`src/rtl/hazard_ctrl_unit.sv`:
```
// ID-stage hazard controller: load-use stalls, multi-cycle branch flush,
// per-source forwarding selects and saturating stall/flush statistics.
module hazard_ctrl_unit #(
    parameter int ADDR_W      = 5,
    parameter int NUM_SRC     = 2,
    parameter int LOAD_LAT    = 1,
    parameter int FLUSH_DEPTH = 2,
    parameter int CNT_W       = 16
) (
    input  logic                      clk,
    input  logic                      rst_n,
    input  logic                      id_valid,
    input  logic [NUM_SRC*ADDR_W-1:0] id_src_addr,
    input  logic [NUM_SRC-1:0]        id_src_used,
    input  logic                      ex_valid,
    input  logic                      ex_wb_en,
    input  logic [ADDR_W-1:0]         ex_wb_addr,
    input  logic                      ex_is_load,
    input  logic                      ex_branch_taken,
    input  logic                      dm_valid,
    input  logic                      dm_wb_en,
    input  logic [ADDR_W-1:0]         dm_wb_addr,
    output logic                      pc_hold,
    output logic                      if_id_hold,
    output logic                      id_ex_bubble,
    output logic                      if_id_flush,
    output logic [2*NUM_SRC-1:0]      fwd_sel,
    output logic [CNT_W-1:0]          stall_count,
    output logic [CNT_W-1:0]          flush_count,
    output logic                      busy
);

    localparam int MAX_LEN = (LOAD_LAT > FLUSH_DEPTH) ? LOAD_LAT : FLUSH_DEPTH;
    localparam int CW      = $clog2(MAX_LEN) + 1;

    typedef enum logic [1:0] {
        S_RUN   = 2'd0,
        S_STALL = 2'd1,
        S_FLUSH = 2'd2
    } state_t;

    state_t           state_q, state_d;
    logic [CW-1:0]    cnt_q, cnt_d;
    logic [CNT_W-1:0] stall_count_q, stall_count_d;
    logic [CNT_W-1:0] flush_count_q, flush_count_d;

    logic [NUM_SRC-1:0] lu_hit;
    logic               ex_fwd_ok;
    logic               dm_fwd_ok;
    logic               lu;
    logic               br;
    logic               hold_c;
    logic               bubble_c;
    logic               flush_c;
    logic               br_event;

    // A load's result is not available in EX, so it never forwards from there.
    assign ex_fwd_ok = ex_valid & ex_wb_en & ~ex_is_load;
    assign dm_fwd_ok = dm_valid & dm_wb_en;

    genvar gi;
    generate
        for (gi = 0; gi < NUM_SRC; gi++) begin : g_src
            logic [ADDR_W-1:0] src_addr;
            logic              src_live;
            logic              ex_hit;
            logic              dm_hit;

            assign src_addr = id_src_addr[gi*ADDR_W +: ADDR_W];
            assign src_live = id_src_used[gi] & (src_addr != '0);
            assign ex_hit   = src_live & ex_fwd_ok & (src_addr == ex_wb_addr);
            assign dm_hit   = src_live & dm_fwd_ok & (src_addr == dm_wb_addr);
            assign lu_hit[gi] = src_live & (src_addr == ex_wb_addr);

            assign fwd_sel[2*gi +: 2] = ex_hit ? 2'b01 :
                                        dm_hit ? 2'b10 : 2'b00;
        end
    endgenerate

    assign lu = id_valid & ex_valid & ex_wb_en & ex_is_load & (|lu_hit);
    assign br = ex_valid & ex_branch_taken;

    always_comb begin
        state_d  = state_q;
        cnt_d    = cnt_q;
        hold_c   = 1'b0;
        bubble_c = 1'b0;
        flush_c  = 1'b0;
        br_event = 1'b0;
        case (state_q)
            S_FLUSH: begin
                // EX holds a bubble here, so a taken-branch flag is ignored.
                flush_c  = 1'b1;
                bubble_c = 1'b1;
                cnt_d    = cnt_q - CW'(1);
                if (cnt_q <= CW'(1)) begin
                    state_d = S_RUN;
                    cnt_d   = '0;
                end
            end
            default: begin
                if (br) begin
                    // A taken branch wins and discards any pending stall.
                    flush_c  = 1'b1;
                    bubble_c = 1'b1;
                    br_event = 1'b1;
                    if (FLUSH_DEPTH > 1) begin
                        state_d = S_FLUSH;
                        cnt_d   = CW'(FLUSH_DEPTH - 1);
                    end else begin
                        state_d = S_RUN;
                        cnt_d   = '0;
                    end
                end else if (state_q == S_STALL) begin
                    hold_c   = 1'b1;
                    bubble_c = 1'b1;
                    cnt_d    = cnt_q - CW'(1);
                    if (cnt_q <= CW'(1)) begin
                        state_d = S_RUN;
                        cnt_d   = '0;
                    end
                end else if (lu) begin
                    hold_c   = 1'b1;
                    bubble_c = 1'b1;
                    if (LOAD_LAT > 1) begin
                        state_d = S_STALL;
                        cnt_d   = CW'(LOAD_LAT - 1);
                    end
                end
            end
        endcase
    end

    always_comb begin
        stall_count_d = stall_count_q;
        flush_count_d = flush_count_q;
        if (hold_c && (stall_count_q != '1)) begin
            stall_count_d = stall_count_q + CNT_W'(1);
        end
        if (br_event && (flush_count_q != '1)) begin
            flush_count_d = flush_count_q + CNT_W'(1);
        end
    end

    always_ff @(posedge clk or negedge rst_n) begin
        if (!rst_n) begin
            state_q       <= S_RUN;
            cnt_q         <= '0;
            stall_count_q <= '0;
            flush_count_q <= '0;
        end else begin
            state_q       <= state_d;
            cnt_q         <= cnt_d;
            stall_count_q <= stall_count_d;
            flush_count_q <= flush_count_d;
        end
    end

    // Gating with rst_n keeps control outputs low for the whole reset window,
    // even while the RUN-state decode sees hazardous inputs.
    assign pc_hold      = rst_n & hold_c;
    assign if_id_hold   = rst_n & hold_c;
    assign id_ex_bubble = rst_n & bubble_c;
    assign if_id_flush  = rst_n & flush_c;
    assign busy         = (state_q != S_RUN);
    assign stall_count  = stall_count_q;
    assign flush_count  = flush_count_q;

endmodule

```
`config.mk`:
```
export PLATFORM = ihp-sg13g2
export DESIGN_NAME = hazard_ctrl_unit
export DESIGN_NICKNAME = d
export VERILOG_FILES = /design/src/rtl/hazard_ctrl_unit.sv
export SDC_FILE = /design/constraint.sdc
export NUM_CORES = 1
export LEC_CHECK = 0
export ABC_AREA = 1
export ABC_CLOCK_PERIOD_IN_PS = 3190
export BUFFER_PORTS_ARGS = -buffer_cell sg13g2_buf_2
export CAP_MARGIN = 20
export CORE_ASPECT_RATIO = 1.2
export CORE_MARGIN = 35
export CORE_UTILIZATION = 25
export DETAILED_ROUTE_END_ITERATION = 12
export GPL_ROUTABILITY_DRIVEN = 0
export GPL_TIMING_DRIVEN = 1
export PLACE_DENSITY = 0.5
export RECOVER_POWER = 50
export SYNTH_ARGS = -nofsm -noshare
export SYNTH_HDL_FRONTEND = slang
export SYNTH_SLANG_ARGS = --single-unit
```
`constraint.sdc`:
```
create_clock -name clk -period 3.19 [get_ports clk]
set_input_delay 0.638 -clock clk [delete_from_list [all_inputs] [get_ports clk]]
set_output_delay 0.638 -clock clk [all_outputs]
set_load 0.05 [all_outputs]
```
==> results.toml, run 1 <==
[setup_path]
rrSetupSlack_ns = 0.90
cp-start-kind = "input pin"
cp.required_ns = 2.55
criticalPathCategory = "in2out"
worst_setup_path_end_kind = "output pin"
path_max_fanout = 4
arrival_ns = 1.73

[routing]
wire_per_inst_um = 26.7
drcViolationCount = 0
first_iter_violations = 73
num_vias = 2054
drtPass1Iterations = 4
vias_per_cell = 5.32
final_antenna_net_count = 0
wl_um = 10300

[sta]
rsz0062_at_grt = "no"
fin_skew_ns = 0.00245
tightest_slew_ns = 0.276
setup_slack_ns = 0.825
slew_headroom_pct = 89.0
min_period_ns = 2.37
finalHoldViolations = 0
drv_fanout = 0
setup_viol = 0
slew_violations = 0
fmax_mhz = 423
finalSetupTns_ns = 0
period_share_pct = 74.1
hold_slack_ns = 0.296

[clock_tree]
postCtsSetupRepairBufs = 0
cts_buffer_depth = 2
cts_resized = 0
insertion_delay_ns = 0.17
cts_made_buffers = 9
h-tree-depth = 3
ctsHoldBuffers = 0
cts.sinks = 36
cts_tree = "built"
clk_pin_slew_ns = 0.03
root_buffer = "buf_8"

[power_and_ir_drop]
p_leak_nw = 732
p_int_mw = 0.952
power_frac_clock_pct = 26.9
cellPowerDensity_nw_per_um2 = 251
pwr-share-seq_pct = 54.5
p_switching_mw = 0.320
netSwitchingFraction_pct = 25.2
comb_power_share_pct = 18.6
vdd_drop_max_mv = 4.48

[die]
rows = 37
initial_utilization_pct = 25.6
die_w_um = 189
io_pins = 72
die_y_um = 213
tap_cells = 0
dieArea_um2 = 40200
coreArea_um2 = 16600

[global_route]
track_usage_pct = 3.51
gr-total-overflow = 0
grt_antenna_before_repair = 0
grt_first_pass_wirelength_um = 15400
grt_max_degree = 9
grt_pass1_vias = 2180

[finish]
drive_gt1_share_pct = 23.8
n_antenna_cell = 0
utilization_pct = 30.6
fin_nets = 415
areaGrowthSynthToFinish_pct = 19.5

[yosys]
yosysWarnings = 1
yosysUniqueCellTypes = 24
yosys.cell_count.top_type = "nand3_1"
synth_area_leaders = "dfrbpq_1 42%, nand2_2 8.7%, nand3_1 8.1%"
netlist_area_um2 = 4250
ys_seq_area_share_pct = 41.5
ys_top_cells_by_count = "38 x nand3_1, 36 x dfrbpq_1, 34 x nand2_1, 34 x nand2_2, 33 x inv_1"
ys_seq_elements = 36
syn_inst = 296
mappedNetlistNets = 327
ys.flop_type = "dfrbpq_1"
synth.avg_cell_area_um2 = 14.4
synth_top_area_share_pct = 41.5
synth_largest_area_cell = "dfrbpq_1"

[run]
cap_violations = 0

[placement]
port_buffers = 71
dp_slack_ns = 0.805
dp_hpwl_um = 8640

[run_status]
status = "finished clean"

[worst_hold_path]
hp-class = "reg2reg"
==> cell families (layout without fill, tap and decap cells) <==
kind of cell    Yosys count  count (layout)  synth area share, %
simple gates            164             164                 35.7
buf+inv                  42             132                 6.75
flops                    36              36                 41.5
xor+xnor                 34              34                 11.6
compound gates           20              20                 4.48
==> layout by cell type, fill, tap and decap left out, drive strengths merged <==
| cell | Yosys | routed |
|---|---|---|
| dfrbpq | 36 | 36 |
| nand3 | 38 | 38 |
| nand2 | 68 | 68 |
| a21oi | 10 | 10 |
| and2 | 1 | 1 |
| nor4 | 3 | 3 |
| nor3 | 11 | 11 |
| o21ai | 7 | 7 |
| a221oi | 1 | 1 |
| buf | 9 | 95 |
| xor2 | 16 | 16 |
| nor2 | 21 | 21 |
| a22oi | 2 | 2 |
| inv | 33 | 37 |
| xnor2 | 18 | 18 |
| nand4 | 7 | 7 |
| and3 | 1 | 1 |
| nor2b | 10 | 10 |
| nand2b | 4 | 4 |
==> per-stage QoR <==
step / cell area [um^2] / instances / power (mW)
detailed placement: 4900 / 373 / 0.950
floorplan: 4250 / 296 / 0.862
global placement: 4900 / 373 / 0.948
CTS: 5130 / 386 / 1.30
finish: 5080 / 386 / 1.27
global route: 5080 / 386 / 1.33
==> layer usage <==
layer / global-route usage [%] / part of all wire [%] / wire [um]
Metal5: 0 / 0 / 0
Metal4: 0 / 0.98 / 101
Metal3: 6.09 / 48 / 4940
Metal2: 8.12 / 51 / 5250
==> power by group through the flow <==
stage	combinational (mW)	clock, mW	sequential, mW
after floorplan	0.115	0	0.748
after global placement	0.249	0	0.700
after CTS	0.249	0.352	0.696
final	0.237	0.342	0.694
after global routing	0.261	0.373	0.700
after detailed placement	0.248	0	0.702
==> worst max-delay path: stages <==
cell and delay [ns]:
buf_2 0.07, xor2_1 0.10, nor2_1 0.10, nand4_1 0.17, nand2_1 0.06, nand2b_1 0.07
a21oi_1 0.11, inv_1 0.10, nor2_1 0.12, buf_2 0.19
==> path summary, 6_finish.rpt <==
check,startpoint,endpoint,cells after the start
min in group asynchronous,rst_n,flush_count[8]$_DFFE_PN0P_,2
max in group asynchronous,rst_n,stall_count[12]$_DFFE_PN0P_,4
worst min register to register,cnt_q[0]$_DFFE_PN0P_,cnt_q[0]$_DFFE_PN0P_,2
worst max register to register,stall_count[0]$_DFFE_PN0P_,stall_count[1]$_DFFE_PN0P_,11
worst max-delay path,id_src_addr[3],pc_hold,10
worst min-delay path,cnt_q[0]$_DFFE_PN0P_,cnt_q[0]$_DFFE_PN0P_,2
==> final cells by class <==
type,count,area [um^2]
clock buffer,9,212
fill,1158,11500
inverter,33,180
multi-input combinational,218,2200
clock inverter,4,21.8
timing repair buffer,86,702
sequential,36,1760
==> sequential cells by signal, summed over array words and instances, names as in the netlist <==
name and count:
cnt_q 2, flush_count 16, stall_count 16, state_q 2
Power figures use the tool's default switching activity.
==> run 2, diff against run 1 <==
ABC_AREA = 0   (was 1)
ABC_CLOCK_PERIOD_IN_PS = 2100   (was 3190)
PLACE_DENSITY = 0.53   (was 0.5)
clock period = 2.1 ns   (was 3.19 ns; I/O delays follow)
==> run 2 against run 1 <==
Compared with the run above: first-iteration DRC count is 6.8% lower; sequential cell count did not move; non-clock buffer count decreased by 9; final cell count down 25%; routed wire length fell by 16%; critical path depth is 2 lower; clock-buffer cell count unchanged; synthesized cell count decreased by 31%; largest cell class is now sequential cells; largest power group unchanged.
==> results.toml, run 2 <==
[die]
die_w_um = 180
die_y_um = 201
io_pins = 72
coreArea_um2 = 14100
dieArea_um2 = 36200
tap_cells = 0
initial_utilization_pct = 25.6
rows = 34

[sta]
setup_viol = 0
finalHoldViolations = 0
tightest_slew_ns = 0.442
finalSetupTns_ns = 0
period_share_pct = 88.9
fin_skew_ns = 0.00253
min_period_ns = 1.87
rsz0062_at_grt = "no"
drv_fanout = 0
fmax_mhz = 536
slew_headroom_pct = 82.4
slew_violations = 0

[yosys]
synth.avg_cell_area_um2 = 17.6
mappedNetlistNets = 236
netlist_area_um2 = 3600
yosys.cell_count.top_type = "dfrbpq_1"
ys_top_cells_by_count = "36 x dfrbpq_1, 23 x xnor2_1, 21 x xor2_1"
synth_largest_area_cell = "dfrbpq_1"
ys.flop_type = "dfrbpq_1"
synth_top_area_share_pct = 49.0
syn_inst = 205
yosysWarnings = 1
ys_seq_elements = 36
ys_seq_area_share_pct = 49.0
synth_area_leaders = "dfrbpq_1 49%, xnor2_1 9.3%, xor2_1 8.5%"
yosysUniqueCellTypes = 26

[routing]
drtPass1Iterations = 4
final_antenna_net_count = 0
first_iter_violations = 68
vias_per_cell = 5.53
wire_per_inst_um = 30.0
num_vias = 1599
drcViolationCount = 0
wl_um = 8680

[setup_path]
r2r-start = "stall_count[1]$_DFFE_PN0P_"
cp.required_ns = 1.68
path_max_fanout = 4
criticalPathCategory = "in2out"
crit_path_start = "id_src_addr[0]"
cp-start-kind = "input pin"
arrival_ns = 1.45
worst_setup_path_end_kind = "output pin"

[clock_tree]
postCtsSetupRepairBufs = 0
clk_pin_slew_ns = 0.04
cts_tree = "built"
cts_made_buffers = 9
root_buffer = "buf_4"
cts.sinks = 36
insertion_delay_ns = 0.23
h-tree-depth = 3
cts_resized = 0
cts_buffer_depth = 2
ctsHoldBuffers = 0

[worst_hold_path]
hp-start = "stall_count[6]$_DFFE_PN0P_"
hp-class = "reg2reg"

[finish]
fin_nets = 318
layout_common_cells = "53 x buf_2, 36 x dfrbpq_1, 23 x xnor2_1, 23 x buf_1, 21 x xor2_1"
stdcell_count = 289
areaGrowthSynthToFinish_pct = 21.5
drive_gt1_share_pct = 23.5
n_antenna_cell = 0
final_common_cell = "buf_2"

[global_route]
grt_max_degree = 9
grt_antenna_before_repair = 0
gr-total-overflow = 0
track_usage_pct = 3.37
grt_first_pass_wirelength_um = 12900
grt_pass1_vias = 1729

[placement]
port_buffers = 71
dp_hpwl_um = 7330
placed_cells = 276

[power_and_ir_drop]
vdd_drop_max_mv = 3.08
cellPowerDensity_nw_per_um2 = 366
p_leak_nw = 619

[run_status]
status = "finished clean"

[run]
cap_violations = 0
-- run 2: cell count changes in the layout (fill, tap and decap cells not counted), moves of 8 or more --
cell     previous run  this run
nand2_2            34         0
inv_1              37        11
nand3_1            38        15
buf_1              43        23
nand2_1            34        18
nor2_1             21        10
buf_2              43        53
buf_4               0         9
and2_1              1         9
buf_8               9         1
-- run 2: area by class of cell --
cell class / count / area [um^2]
multi-input cells: 156 / 1750
clock buffers: 9 / 131
inverters: 7 / 38.1
fillers: 968 / 9690
flip-flops and latches: 36 / 1760
clock inverters: 4 / 21.8
repair buffers: 77 / 671
-- run 2: final timing paths --
path                       slack [ns]  depth (start not counted)                           to
setup / recovery                 0.23                          8                      pc_hold
hold / removal                   0.29                          1   stall_count[6]$_DFFE_PN0P_
setup reg to reg                 0.54                          7  stall_count[10]$_DFFE_PN0P_
hold reg to reg                  0.29                          1   stall_count[6]$_DFFE_PN0P_
max in group asynchronous        1.05                          3   flush_count[3]$_DFFE_PN0P_
min in group asynchronous        0.57                          1   stall_count[8]$_DFFE_PN0P_
-- run 2: per-stage QoR --
step	area, um^2	util [%]	hold WS (ns)	power [mW]	worst slack [ns]
6_report	4370	31.1	0.288	1.60	0.233
5_1_grt	4370	31.1	0.301	1.67	0.110
4_1_cts	4410	31.3	0.293	1.63	0.217
3_5_place_dp	4250	30.3	0.281	1.30	0.201
3_3_place_gp	4250	30.3	0.283	1.30	0.226
2_1_floorplan	3610	-	0.272	1.20	0.0305
-- run 2: logic make-up after synthesis --
family / Yosys count / synth area share (%)
AOI/OAI and AO/OA: 16 / 4.48
and+or+nand+nor: 94 / 25.1
DFF: 36 / 49.0
muxes: 2 / 1.01
xor gates and xnor gates: 44 / 17.7
buffers and inverters: 13 / 2.72
-- run 2: layer usage --
metal,vias to the layer above,global-route usage [%],wire (um)
Metal5,-,0,0
Metal4,0,0,32
Metal3,9,5.43,3930
Metal2,689,8.37,4720
Metal1,901,-,-
-- run 2: worst max-delay path: stages --
cell      delay, ns
buf_2          0.08
or2_1          0.11
a221oi_1       0.18
a22oi_1        0.16
nor2_1         0.08
nor2_1         0.07
nor4_2         0.16
buf_2          0.18
-- run 2: power by group --
group | switching [mW] | internal, mW
Clock | 0.160 | 0.162
Combinational | 0.160 | 0.0800
Sequential | 0.0382 | 1.00
==> run 3, diff against run 2 <==
CORE_UTILIZATION = 47   (was 25)
CTS_CLUSTER_SIZE = 6   (was not set)
PLACE_DENSITY = 0.85   (was 0.53)
==> run 3 against run 2 <==
Compared with the run above: via count is 3.5% higher; largest power group unchanged; highest routed layer unchanged; final cell count is 0.35% higher; sequential power hardly changed; sequential cell count stayed put.
==> results.toml, run 3 (synthesis results as in run 2) <==
[clock_tree]
root_buffer = "buf_4"
cts_resized = 0
ctsHoldBuffers = 0
postCtsSetupRepairBufs = 0
cts.sinks = 36
cts_buffer_depth = 2
cts_made_buffers = 9
clk_pin_slew_ns = 0.04
h-tree-depth = 3
insertion_delay_ns = 0.22
cts_tree = "built"

[routing]
route.metal3.wl_um = 3470
final_antenna_net_count = 0
metal2Wirelength_um = 4710
wire_per_inst_um = 28.5
dr_wl_metal4_um = 75
wl_um = 8260
vias_per_cell = 5.71
first_iter_violations = 126
drcViolationCount = 0
drtPass1Iterations = 4
num_vias = 1655

[sta]
period_share_pct = 88.8
rsz0062_at_grt = "no"
finalHoldViolations = 0
slew_violations = 0
tightest_slew_ns = 0.255
fmax_mhz = 536
finalSetupTns_ns = 0
min_period_ns = 1.86
setup_viol = 0
slew_headroom_pct = 89.8
drv_fanout = 0
fin_skew_ns = 0.00297

[setup_path]
cp.required_ns = 1.68
cp_cell_sequence = "buf_2, or2_1, a221oi_1, a22oi_1, nor2_1, nor2_1, nor4_2, buf_2"
rrSetupSlack_ns = 0.67
path_max_fanout = 4
setup.worst_path.end = "if_id_hold"
worst_setup_path_end_kind = "output pin"
arrival_ns = 1.44
crit_path_start = "id_src_addr[0]"
criticalPathCategory = "in2out"
cp-start-kind = "input pin"
ff2ff_path_depth = 7
critPathSlowestCell = "buf_2"
r2r-start = "stall_count[0]$_DFFE_PN0P_"
critPathMaxStageDelay_ns = 0.19
r2r_end = "stall_count[6]$_DFFE_PN0P_"

[worst_hold_path]
hp-class = "reg2reg"
min_path_cells = 1

[finish]
utilization_pct = 60.4
stdcell_count = 290
layout_common_cells = "53 x buf_2, 36 x dfrbpq_1, 25 x buf_1, 23 x xnor2_1, 21 x xor2_1"
drive_gt1_share_pct = 23.1
areaGrowthSynthToFinish_pct = 21.3
stdcell_area_um2 = 4370
n_antenna_cell = 0
fillers = 388
final_common_cell = "buf_2"
fin_nets = 319

[placement]
dp_hpwl_um = 7160
port_buffers = 71
placed_cells = 277
dpl_cell_area_um2 = 4250

[global_route]
grt_pass1_vias = 1736
track_usage_pct = 4.54
grt_antenna_before_repair = 0
grt_max_degree = 9
grt_first_pass_wirelength_um = 12300
gr-total-overflow = 0

[die]
tap_cells = 0
die_y_um = 166
die_w_um = 150
io_pins = 72
initial_utilization_pct = 49.8
dieArea_um2 = 24900
coreArea_um2 = 7230
rows = 24

[power_and_ir_drop]
cellPowerDensity_nw_per_um2 = 366
p_leak_nw = 201
vdd_drop_max_mv = 3.49

[run_status]
status = "finished clean"

[run]
cap_violations = 0
-- run 3: where the power goes --
group / internal [mW] / switching [mW] / total [mW]
clock network: 0.162 / 0.153 / 0.316
logic: 0.0808 / 0.163 / 0.244
registers: 1.00 / 0.0394 / 1.04
total: 1.24 / 0.356 / 1.60
-- run 3: how the worst min path moves through the flow --
stage	startpoint	slack [ns]	to
after floorplan	cnt_q[1]$_DFFE_PN0P_	0.27	cnt_q[1]$_DFFE_PN0P_
after global placement	stall_count[10]$_DFFE_PN0P_	0.28	stall_count[10]$_DFFE_PN0P_
after detailed placement	stall_count[10]$_DFFE_PN0P_	0.29	stall_count[10]$_DFFE_PN0P_
after CTS	flush_count[2]$_DFFE_PN0P_	0.30	flush_count[2]$_DFFE_PN0P_
after global routing	flush_count[2]$_DFFE_PN0P_	0.31	flush_count[2]$_DFFE_PN0P_
final	flush_count[2]$_DFFE_PN0P_	0.29	flush_count[2]$_DFFE_PN0P_
-- run 3: critical path: cells and delay by family --
kind / cells / cell delay (ns)
AND/OR/NAND/NOR: 4 / 0.42
AO/OA/AOI/OAI: 2 / 0.33
buffers and inverters: 2 / 0.27
-- run 3: through the flow --
stage               hold slack, ns  setup WS (ns)  total power [mW]
CTS                          0.299          0.228              1.61
detailed placement           0.288          0.228              1.30
floorplan                    0.272         0.0305              1.20
global placement             0.279          0.284              1.29
finish                       0.293          0.235              1.60
global route                 0.310          0.134              1.65
-- run 3: layout make-up --
class	instances	area (um^2)	area share, %
Inverter	7	38.1	0.873
Multi-Input combinational cell	156	1750	40.1
Clock inverter	4	21.8	0.499
Clock buffer	9	131	2.99
Timing Repair Buffer	78	662	15.2
Sequential cell	36	1760	40.4
-- run 3: metal layers --
layer,share of wire (%),track usage (%),up-vias
Metal1,-,-,901
Metal5,0,0,-
Metal4,0.91,0,0
Metal2,57,11.7,730
Metal3,42,6.91,24
